**src/rtl/stack_arbiter.sv**
```systemverilog
`default_nettype none
// ============================================================================
// Module   : stack_arbiter
// Brief    : Round-robin two-client arbiter and sequencer for a shared LIFO.
// Revision : 1.0 - initial release
// ============================================================================
module stack_arbiter #(
    parameter int WordSize    = 4,
    parameter int AddressSize = 3
) (
    input  logic                Clk,
    input  logic                RstN,
    input  logic                Req0,
    input  logic                Req1,
    input  logic                Op0,
    input  logic                Op1,
    input  logic [WordSize-1:0] Din0,
    input  logic [WordSize-1:0] Din1,
    output logic                Ack0,
    output logic                Ack1,
    output logic                Nack0,
    output logic                Nack1,
    output logic [WordSize-1:0] Dout0,
    output logic [WordSize-1:0] Dout1,
    output logic                Busy,
    output logic                S_Push,
    output logic                S_Pop,
    output logic [WordSize-1:0] S_Data_In,
    input  logic [WordSize-1:0] S_Data_Out,
    input  logic                S_Full,
    input  logic                S_Empty
);

    typedef enum logic [1:0] {
        IDLE    = 2'd0,
        ISSUE   = 2'd1,
        CAPTURE = 2'd2,
        RESP    = 2'd3
    } state_t;

    localparam logic [AddressSize:0] c_DEPTH = (AddressSize + 1)'(1 << AddressSize);

    state_t                r_state;
    state_t                w_next_state;
    logic                  r_prio;
    logic                  r_win;
    logic                  r_op;
    logic                  r_ack0;
    logic                  r_ack1;
    logic                  r_nack0;
    logic                  r_nack1;
    logic                  r_s_push;
    logic                  r_s_pop;
    logic [WordSize-1:0]   r_s_data_in;
    logic [WordSize-1:0]   r_dout0;
    logic [WordSize-1:0]   r_dout1;
    logic [AddressSize:0]  r_level;

    logic                  w_any;
    logic                  w_grant;
    logic                  w_gop;
    logic                  w_reject;
    logic [WordSize-1:0]   w_gdin;

    always_comb begin
        w_any    = Req0 | Req1;
        // With both requesting, the pointer names the client not served last.
        w_grant  = (Req0 && Req1) ? r_prio : Req1;
        w_gop    = w_grant ? Op1 : Op0;
        w_gdin   = w_grant ? Din1 : Din0;
        w_reject = w_gop ? S_Full : S_Empty;
    end

    always_ff @(posedge Clk) begin
        if (RstN) begin
            r_state <= IDLE;
        end else begin
            r_state <= w_next_state;
        end
    end

    always_comb begin
        w_next_state = r_state;
        case (r_state)
            IDLE: begin
                if (w_any) begin
                    w_next_state = w_reject ? RESP : ISSUE;
                end
            end
            ISSUE:   w_next_state = CAPTURE;
            CAPTURE: w_next_state = RESP;
            RESP:    w_next_state = IDLE;
            default: w_next_state = IDLE;
        endcase
    end

    always_ff @(posedge Clk) begin
        if (RstN) begin
            r_prio      <= 1'b0;
            r_win       <= 1'b0;
            r_op        <= 1'b0;
            r_ack0      <= 1'b0;
            r_ack1      <= 1'b0;
            r_nack0     <= 1'b0;
            r_nack1     <= 1'b0;
            r_s_push    <= 1'b0;
            r_s_pop     <= 1'b0;
            r_s_data_in <= '0;
            r_dout0     <= '0;
            r_dout1     <= '0;
            r_level     <= '0;
        end else begin
            r_ack0      <= 1'b0;
            r_ack1      <= 1'b0;
            r_nack0     <= 1'b0;
            r_nack1     <= 1'b0;
            r_s_push    <= 1'b0;
            r_s_pop     <= 1'b0;
            r_s_data_in <= '0;

            case (r_state)
                IDLE: begin
                    if (w_any) begin
                        r_win <= w_grant;
                        r_op  <= w_gop;
                        if (w_reject) begin
                            r_nack0 <= ~w_grant;
                            r_nack1 <= w_grant;
                        end else begin
                            r_s_push    <= w_gop;
                            r_s_pop     <= ~w_gop;
                            r_s_data_in <= w_gdin;
                        end
                    end
                end
                CAPTURE: begin
                    if (!r_op) begin
                        if (r_win) begin
                            r_dout1 <= S_Data_Out;
                        end else begin
                            r_dout0 <= S_Data_Out;
                        end
                    end
                    r_ack0 <= ~r_win;
                    r_ack1 <= r_win;
                end
                RESP: begin
                    r_prio <= ~r_win;
                end
                default: begin
                end
            endcase

            // Shadow occupancy, used only to cross-check the stack flags.
            if (r_s_push) begin
                r_level <= r_level + 1'b1;
            end else if (r_s_pop) begin
                r_level <= r_level - 1'b1;
            end

            if (r_state == IDLE) begin
                assert (S_Full == (r_level == c_DEPTH));
                assert (S_Empty == (r_level == '0));
            end
            assert (!(r_s_push && r_s_pop));
        end
    end

    assign Busy      = (r_state != IDLE);
    assign Ack0      = r_ack0;
    assign Ack1      = r_ack1;
    assign Nack0     = r_nack0;
    assign Nack1     = r_nack1;
    assign S_Push    = r_s_push;
    assign S_Pop     = r_s_pop;
    assign S_Data_In = r_s_data_in;
    assign Dout0     = r_dout0;
    assign Dout1     = r_dout1;

endmodule
`default_nettype wire

```
**config.mk**
```make
export PLATFORM = asap7
export DESIGN_NAME = stack_arbiter
export DESIGN_NICKNAME = d
export VERILOG_FILES = /design/src/rtl/stack_arbiter.sv
export SDC_FILE = /design/constraint.sdc
export NUM_CORES = 1
export LEC_CHECK = 0
export BUFFER_PORTS_ARGS = -buffer_cell BUFx2_ASAP7_75t_R
export CAP_MARGIN = 20
export CORE_MARGIN = 1
export CORE_UTILIZATION = 30
export CORNER = TC
export CTS_CLUSTER_SIZE = 14
export DETAILED_ROUTE_END_ITERATION = 10
export PLACE_DENSITY = 0.56
export SETUP_SLACK_MARGIN = 2.0
export SLEW_MARGIN = 20
export SYNTH_ARGS = -nofsm -noshare
export SYNTH_HDL_FRONTEND = slang
export SYNTH_SLANG_ARGS = --single-unit
```
**constraint.sdc**
```tcl
# times in ps, capacitances in fF
create_clock -name Clk -period 410 [get_ports Clk]
set_input_delay 0 -clock Clk [delete_from_list [all_inputs] [get_ports Clk]]
set_output_delay 0 -clock Clk [all_outputs]
set_load 2 [all_outputs]
```
==> results.cfg, run 1 <==
[critical_path]
crit_type = reg -> reg
highest_fanout_seen_on_the_critical_path = 8
worst_setup_path_start_kind = flop
ff2ff_path_depth = 4
critPathMaxStageDelay_ps = 88
critPathArrivalTime_ps = 279
timing.critical_path.cells = INVx1 > OR4x1 > NAND2x1 > OA211x2
reg2reg_setup_slack_ps = 168
timing.critical_path.max_delay_family = flip-flops
rr_endpoint = Dout0[1]$_SDFFE_PP0P_
worstSetupEndpointType = flop
critPathSlowestCell = DFFHQNx1_ASAP7_75t_R
worstReg2RegStart = r_state[0]$_SDFFE_PP0P_
worstPathBufferInverterCount = 1
critPathRequiredTime_ps = 447
timing.critical_path.from = r_state[0]$_SDFFE_PP0P_

[floorplan]
core.rowCount = 26
boundaryPins = 39
die-area_um2 = 84.7
coreArea_um2 = 50.0
die_w_um = 9.20
die_h_um = 9.20
initial_core_util_pct = 31.1

[cells_and_area]
post_route_cells_drive_above_1_share_pct = 50.3
finish.net_count = 210
post-route-util_pct = 43.2
synthToLayoutAreaGrowth_pct = 38.9
final_cell_count_no_fill = 241
layout_common_cells = BUFx2_ASAP7_75t_R, INVx1_ASAP7_75t_R, DFFHQNx1_ASAP7_75t_R, NAND2x1_ASAP7_75t_R, OA211x2_ASAP7_75t_R
filler_cell_count = 267
num_antenna_cells = 0
mostFrequentLayoutCell = BUFx2_ASAP7_75t_R

[drt]
drt-wirelength-per-cell_um = 1.24
drt_iter0_markers = 26
route.detailed.drc = 0
num_vias = 1235
drt_pre_antenna_iters = 3
vias_per_cell = 5.12
route.antenna.remaining_nets = 0
finalWirelength_um = 299

[clock_tree]
cts_max_path_buffers = 2
cts_setup_buffers = 0
cts.root.buffer_cell = BUFx2_ASAP7_75t_R
numClockSinks = 23
cts-resized-gates = 0
cts_inserted_buffers = 3
clock_latency_ps = 48
cts_tree = built
clkSlewWorstSetupHoldPaths_ps = 38
cts_hold_buffers = 29
cts_htree_levels = 1

[placed_design]
detailedPlacementHpwl_um = 225
dp.cells = 208
port-buffer-count = 38
gp_congestion = 0.506
post-place-ws_ps = 173

[global_routing]
grt_first_pass_wirelength_um = 528
number_of_global_route_vias_before_repair = 1268
grt-ovfl-total = 0
maximum_number_of_pins_on_one_net_before_global_route_repair = 15
global_route.usage.total_pct = 4.70

[logic_synthesis]
ys_warn_count = 1
syn_area_per_cell_um2 = 0.126
mappedNetlistNets = 144
yosys_register_bits = 23
yosysSeqAreaShare_pct = 43.1
mapped_cells = 124
synthesis.area_um2 = 15.6
synth.lib_cells_used.distinct = 22

[sta]
finalSetupViolations = 0
unrepaired_setup_endpoints_after_global_routing = no
tns_ps = 0
finalMaxSlewViolations = 0
hold-worst-slack_ps = -0.292
max-slew-margin-rel_pct = 75.4
max_freq_mhz = 4140
finalWorstSetupSlack_ps = 168
finalHoldViolations = 1
timing_worst_slew_pin_value_ps = 78.8
layout_worst_path_cycle_share_pct = 58.9
period_needed_ps = 242
worst_clock_skew_ps = 4.45

[status]
run_status = finished, violations left
failed_checks = hold timing

[power_and_ir_drop]
total_power_consumption_mw = 0.151
worst_ir_drop_vdd_v = 0.00134
leakagePower_nw = 18.1
p_per_area_nw_per_um2 = 6970

[min_path]
min-delay-path-class = in -> reg
min_from = RstN
holdPathEnd = Nack0$_SDFF_PP0_
hold-path-cell-count = 4

[run]
maxCapViolations = 0
-- cells by family after synthesis --
logic type / count (synthesis) / share of synthesized area [%]
buffers and inverters: 36 / 13.4
AO/OA/AOI/OAI: 23 / 16.6
AND/OR/NAND/NOR: 42 / 27.0
flip-flops: 23 / 43.1
-- worst register-to-register path, stage by stage (launching register included) --
cell	delay (ps)
DFFHQNx1_ASAP7_75t_R	88
INVx1_ASAP7_75t_R	26
OR4x1_ASAP7_75t_R	67
NAND2x1_ASAP7_75t_R	21
OA211x2_ASAP7_75t_R	28
-- Yosys cell counts, drive strengths merged --
library cell | instances | share of area (%)
INV | 30 | 8.4
DFFHQN | 23 | 43
NAND2 | 13 | 8.1
OA211 | 10 | 7.5
AO21 | 9 | 5.3
AND3 | 8 | 4.5
AND4 | 6 | 4.4
BUF | 6 | 5.0
OR3 | 6 | 3.4
OR4 | 3 | 2.0
AND2 | 2 | 1.1
AOI211 | 2 | 2.2
NAND3 | 2 | 2.1
AO32 | 1 | 0.75
NOR2 | 1 | 0.94
OAI21 | 1 | 0.75
OR2 | 1 | 0.56
-- metal layers --
layer | wire length [µm] | vias to the layer above | GRT usage (%)
M7 | 0 | - | 0
M6 | 0 | 0 | 0
M5 | 18 | 0 | 2.48
M4 | 23 | 23 | 1.57
M3 | 134 | 70 | 9.33
M2 | 122 | 606 | 9.53
M1 | - | 536 | -
-- registers in the layout, indices dropped and copies added, names as in the netlist --
register	flops
Dout0	4
Dout1	4
S_Data_In	4
r_state	2
Ack0	1
Ack1	1
Nack0	1
Nack1	1
S_Pop	1
S_Push	1
r_op	1
r_prio	1
r_win	1
-- where the power goes --
group	total [mW]	switching (mW)	internal, mW
logic	0.0366	0.0173	0.0192
registers	0.0766	0.00419	0.0725
clock network	0.0375	0.0197	0.0178
-- worst max-delay path by stage --
stage               depth (start not counted)                 endpoint
floorplan                                   4  S_Data_In[3]$_SDFF_PP0_
global placement                            4    Dout0[1]$_SDFFE_PP0P_
detailed placement                          4    Dout0[3]$_SDFFE_PP0P_
CTS                                         5         S_Pop$_SDFF_PP0_
global route                                5         S_Pop$_SDFF_PP0_
finish                                      4    Dout0[1]$_SDFFE_PP0P_
-- metrics by stage --
stage / hold WS [ps] / cell area [µm²]
after CTS: 0.00364 / 21.6
after floorplan: 7.57 / 15.6
after global routing: 0.496 / 21.6
final: -0.292 / 21.6
after detailed placement: 31.1 / 19.1
after global placement: 30.4 / 19.1
-- final cells by class --
type / instances / area [µm²] / share of cell area [%]
Clock buffer: 4 / 0.423 / 1.96
Inverter: 30 / 1.31 / 6.07
Multi-Input combinational cell: 65 / 6.78 / 31.4
Sequential cell: 23 / 6.71 / 31.0
Tap cell: 52 / 1.52 / 7.01
Timing Repair Buffer: 67 / 4.88 / 22.6
Note: power is estimated with default switching activity, not from simulation.
==> inputs of run 2 (changes only) <==
--- a/config.mk
+++ b/config.mk
@@ -12,7 +12,7 @@
 export CORNER = TC
 export CTS_CLUSTER_SIZE = 14
 export DETAILED_ROUTE_END_ITERATION = 10
-export PLACE_DENSITY = 0.56
+export PLACE_DENSITY = 0.58
 export SETUP_SLACK_MARGIN = 2.0
 export SLEW_MARGIN = 20
 export SYNTH_ARGS = -nofsm -noshare
==> constraint.sdc (replaced) <==
# times in ps, capacitances in fF
create_clock -name Clk -period 210 [get_ports Clk]
set_input_delay 0 -clock Clk [delete_from_list [all_inputs] [get_ports Clk]]
set_output_delay 0 -clock Clk [all_outputs]
set_load 2 [all_outputs]
==> results.cfg, run 2 (synthesis gave the netlist of run 1 again) <==
[clock_tree]
cts.root.buffer_cell = BUFx2_ASAP7_75t_R
cts_max_path_buffers = 2
numClockSinks = 23
cts_htree_levels = 1
clkSlewWorstSetupHoldPaths_ps = 39
clock_latency_ps = 49
cts_inserted_buffers = 3
cts_tree = built

[power_and_ir_drop]
worst_ir_drop_vdd_v = 0.00267
total_power_consumption_mw = 0.287
leakagePower_nw = 19.4
p_per_area_nw_per_um2 = 12700

[drt]
num_vias = 1306
vias_per_cell = 5.16
route.antenna.remaining_nets = 0
drt_iter0_markers = 21
route.detailed.drc = 0
finalWirelength_um = 310
drt-wirelength-per-cell_um = 1.23
drt_pre_antenna_iters = 3

[global_routing]
number_of_global_route_vias_before_repair = 1336
globalRoutem4Util_pct = 1.71
global_route.usage.total_pct = 4.93
maximum_number_of_pins_on_one_net_before_global_route_repair = 14
groute.layer.m3.usage_pct = 9.29
grt-ovfl-total = 0
busiest_layer = M2
grtUsagem2_pct = 10.5
grt_first_pass_wirelength_um = 561

[sta]
hold-worst-slack_ps = 2.61
finalHoldViolations = 0
finalMaxSlewViolations = 0
unrepaired_setup_endpoints_after_global_routing = yes
finalSetupViolations = 0
layout_worst_path_cycle_share_pct = 99.9
worst_clock_skew_ps = 4.34
max-slew-margin-rel_pct = 81.7
period_needed_ps = 210
max_freq_mhz = 4770
tns_ps = 0
timing_worst_slew_pin_value_ps = 58.4

[critical_path]
critPathArrivalTime_ps = 246
crit_type = reg -> reg
highest_fanout_seen_on_the_critical_path = 5
worstReg2RegStart = r_prio$_SDFFE_PP0P_
rr_endpoint = S_Data_In[0]$_SDFF_PP0_
worstSetupEndpointType = flop
critPathRequiredTime_ps = 246
reg2reg_setup_slack_ps = 0.2
worst_setup_path_start_kind = flop
ff2ff_path_depth = 5

[min_path]
min-delay-path-class = in -> reg
hold-path-cell-count = 5
holdPathEnd = S_Push$_SDFF_PP0_
min_from = S_Full

[floorplan]
die_w_um = 9.20
boundaryPins = 39
coreArea_um2 = 50.0
die_h_um = 9.20
core.rowCount = 26
initial_core_util_pct = 31.1
die-area_um2 = 84.7

[placed_design]
detailedPlacementHpwl_um = 244
gp_congestion = 0.502
dp.cells = 217
post_dp_area_um2 = 19.9
port-buffer-count = 38

[cells_and_area]
multiInputGateArea_um2 = 6.81
finish.instance_area_um2 = 22.6
final_cell_count_no_fill = 253
filler_cell_count = 244
ff_latch_area_um2 = 6.71
synthToLayoutAreaGrowth_pct = 45.1
mostFrequentLayoutCell = BUFx2_ASAP7_75t_R
post_route_cells_drive_above_1_share_pct = 54.2
finish.net_count = 222
num_antenna_cells = 0
layout_common_cells = BUFx2_ASAP7_75t_R, INVx1_ASAP7_75t_R, DFFHQNx1_ASAP7_75t_R, NAND2x1_ASAP7_75t_R, OA211x2_ASAP7_75t_R

[status]
run_status = complete, no violations

[run]
maxCapViolations = 0
## run 2: layout make-up
| type | instances | area share [%] |
|---|---|---|
| sequential | 23 | 29.7 |
| tap | 52 | 6.71 |
| clock buffer | 4 | 1.29 |
| inverter | 30 | 5.81 |
| timing repair buffer | 79 | 26.4 |
| multi-input combinational | 65 | 30.1 |
## run 2: worst max-delay path, stage by stage, from the launching register on
cell                  delay, ps
DFFHQNx1_ASAP7_75t_R         68
NAND2x2_ASAP7_75t_R          27
BUFx3_ASAP7_75t_R            25
AND3x1_ASAP7_75t_R           25
AO21x1_ASAP7_75t_R           16
AND4x2_ASAP7_75t_R           35
## run 2: layer usage
metal / wire [µm] / up-vias
M4: 24 / 23
M1: - / 560
M2: 124 / 654
M6: 0 / 0
M7: 0 / -
M3: 144 / 67
M5: 16 / 2
## run 2: how the worst max path moves through the flow
stage	startpoint	to	depth (start not counted)	slack, ps
final	r_prio$_SDFFE_PP0P_	S_Data_In[0]$_SDFF_PP0_	5	0.2
after CTS	r_prio$_SDFFE_PP0P_	S_Data_In[0]$_SDFF_PP0_	5	0.4
after floorplan	r_prio$_SDFFE_PP0P_	S_Data_In[3]$_SDFF_PP0_	4	0.8
after global routing	r_prio$_SDFFE_PP0P_	S_Data_In[0]$_SDFF_PP0_	5	-5
after detailed placement	r_state[1]$_SDFFE_PP0P_	Dout0[2]$_SDFFE_PP0P_	3	3
after global placement	r_prio$_SDFFE_PP0P_	S_Data_In[2]$_SDFF_PP0_	5	5
## run 2: timing repair
| item | in CTS | in global routing |
|---|---|---|
| hold buffers | 27 | 4 |
| gates cloned | 0 | 0 |
| setup buffers | 0 | 1 |
| pin swaps | 0 | 2 |
| setup endpoints to repair | 6 | 10 |
| resized for setup | 2 | 0 |
| endpoints found under the hold margin | 18 | 8 |
## run 2: report_power, final
part           switching (mW)  internal (mW)
clock                  0.0383         0.0195
combinational          0.0374         0.0442
sequential            0.00620          0.141
total                  0.0819          0.205
## run 2: per-stage QoR
step | worst slack (ps) | util [%]
CTS | 0.388 | 44.4
detailed placement | 3.01 | 39.8
finish | 0.173 | 45.2
global placement | 5.18 | 39.8
global route | -4.70 | 45.2
floorplan | 0.838 | -
==> inputs of run 3 (changes only) <==
--- a/config.mk
+++ b/config.mk
@@ -12,6 +12,7 @@
 export CORNER = TC
 export CTS_CLUSTER_SIZE = 14
 export DETAILED_ROUTE_END_ITERATION = 10
+export MAX_ROUTING_LAYER = M5
 export PLACE_DENSITY = 0.58
 export SETUP_SLACK_MARGIN = 2.0
 export SLEW_MARGIN = 20
==> results.cfg, run 3 (synthesis gave the netlist of run 1 again) <==
[cells_and_area]
synthToLayoutAreaGrowth_pct = 45.6
finish.net_count = 221
mostFrequentLayoutCell = BUFx2_ASAP7_75t_R
filler_cell_count = 253
num_antenna_cells = 0
post_route_cells_drive_above_1_share_pct = 54.0
layout_common_cells = BUFx2_ASAP7_75t_R, INVx1_ASAP7_75t_R, DFFHQNx1_ASAP7_75t_R, NAND2x1_ASAP7_75t_R
ff_latch_area_um2 = 6.71
finish.instance_area_um2 = 22.7
multiInputGateArea_um2 = 6.81

[critical_path]
worstPathBufferInverterCount = 0
highest_fanout_seen_on_the_critical_path = 6
timing.critical_path.cells = NAND2x2 > NAND3x1 > AO21x2 > AND4x2
critPathMaxStageDelay_ps = 70
critPathRequiredTime_ps = 246
crit_type = reg -> reg
worst_setup_path_start_kind = flop
worstSetupEndpointType = flop
critPathSlowestCell = DFFHQNx1_ASAP7_75t_R
timing.critical_path.max_delay_family = simple AND/OR/NAND/NOR gates
critPathArrivalTime_ps = 247
reg2reg_setup_slack_ps = -1

[placed_design]
port-buffer-count = 38
gp_congestion = 0.555
detailedPlacementHpwl_um = 242
post-place-ws_ps = 3.05
post_dp_area_um2 = 19.9

[global_routing]
global_route.usage.total_pct = 6.19
maximum_number_of_pins_on_one_net_before_global_route_repair = 14
grt-ovfl-total = 0
grt_first_pass_wirelength_um = 544
number_of_global_route_vias_before_repair = 1314

[power_and_ir_drop]
total_power_consumption_mw = 0.303
leakagePower_nw = 19.6
p_per_area_nw_per_um2 = 13400
worst_ir_drop_vdd_v = 0.00279

[floorplan]
boundaryPins = 39
die-area_um2 = 84.7
core.rowCount = 26
die_w_um = 9.20
die_h_um = 9.20
coreArea_um2 = 50.0
initial_core_util_pct = 31.1

[sta]
worst_clock_skew_ps = 5.55
period_needed_ps = 211
hold-worst-slack_ps = 2.77
timing_worst_slew_pin_value_ps = 58.4
layout_worst_path_cycle_share_pct = 101
finalSetupViolations = 4
unrepaired_setup_endpoints_after_global_routing = yes
finalHoldViolations = 0
max_freq_mhz = 4730
finalWorstSetupSlack_ps = -1.38
finalMaxSlewViolations = 0
max-slew-margin-rel_pct = 81.7

[min_path]
min-delay-path-class = in -> reg

[drt]
route.detailed.drc = 0
route.antenna.remaining_nets = 0
vias_per_cell = 4.99
wl_m2_um = 123
drt_iter0_markers = 21
wl_m4_um = 21
total_m3_wirelength_after_detailed_routing_um = 146
drt_pre_antenna_iters = 2
num_vias = 1257
finalWirelength_um = 306
drt-wirelength-per-cell_um = 1.21

[clock_tree]
clock_latency_ps = 49
cts_tree = built
cts_inserted_buffers = 3
cts.root.buffer_cell = BUFx2_ASAP7_75t_R
numClockSinks = 23
clkSlewWorstSetupHoldPaths_ps = 40
cts_htree_levels = 1
cts_max_path_buffers = 2

[status]
run_status = finished, violations left
failed_checks = setup timing

[run]
maxCapViolations = 0
run 3: cell types whose count changed in the layout (fill, tap and decap cells not counted):
cell / before / now
BUFx2_ASAP7_75t_R: 73 / 70
BUFx10_ASAP7_75t_R: 0 / 1
BUFx3_ASAP7_75t_R: 9 / 10
run 3: cell type report:
type                    count  share of cell area (%)
multi-input cells          65                    30.0
flip-flops and latches     23                    29.6
well taps                  52                    6.69
repair buffers             78                    26.0
inverters                  30                    5.79
clock buffers               4                    1.86
run 3: through the flow:
stage	setup TNS, ps	std cells	util (%)
after floorplan	0	124	-
after CTS	-3.41	249	44.8
after global placement	0	217	39.8
after detailed placement	0	217	39.8
after global routing	-37.0	252	45.3
final	-4.01	252	45.3
run 3: worst register-to-register path, stage delays in order (launching register included):
cell and delay, ps:
DFFHQNx1_ASAP7_75t_R 70, NAND2x2_ASAP7_75t_R 20, NAND3x1_ASAP7_75t_R 34, AO21x2_ASAP7_75t_R 36, AND4x2_ASAP7_75t_R 37
run 3: power by group:
group,internal (mW),total [mW],switching [mW]
logic,0.0446,0.0822,0.0375
clock network,0.0347,0.0734,0.0387
registers,0.141,0.148,0.00615
run 3: final timing paths:
kind                      startpoint                 endpoint  depth (start not counted)
min                          Din0[2]  S_Data_In[2]$_SDFF_PP0_                          4
max              r_prio$_SDFFE_PP0P_  S_Data_In[3]$_SDFF_PP0_                          4
max reg2reg      r_prio$_SDFFE_PP0P_  S_Data_In[3]$_SDFF_PP0_                          4
min reg2reg  r_state[0]$_SDFFE_PP0P_  r_state[0]$_SDFFE_PP0P_                          2
run 3: repair_timing:
action,4_1_cts,5_1_grt
hold buffers,28,1
setup endpoints to repair,6,10
setup buffers,0,2
cloned,0,0
gates resized for setup,2,0
endpoints found under the hold margin,18,1
pin swaps,0,2
run 3: layer usage:
metal  GRT usage (%)  up-vias  part of all wire [%]
M1                 -      558                     -
M2              10.2      617                    40
M3              9.51       61                    48
M4              1.43       21                   6.9
M5              2.04        0                   4.6
M6                 -        0                     0
M7                 -        -                     0
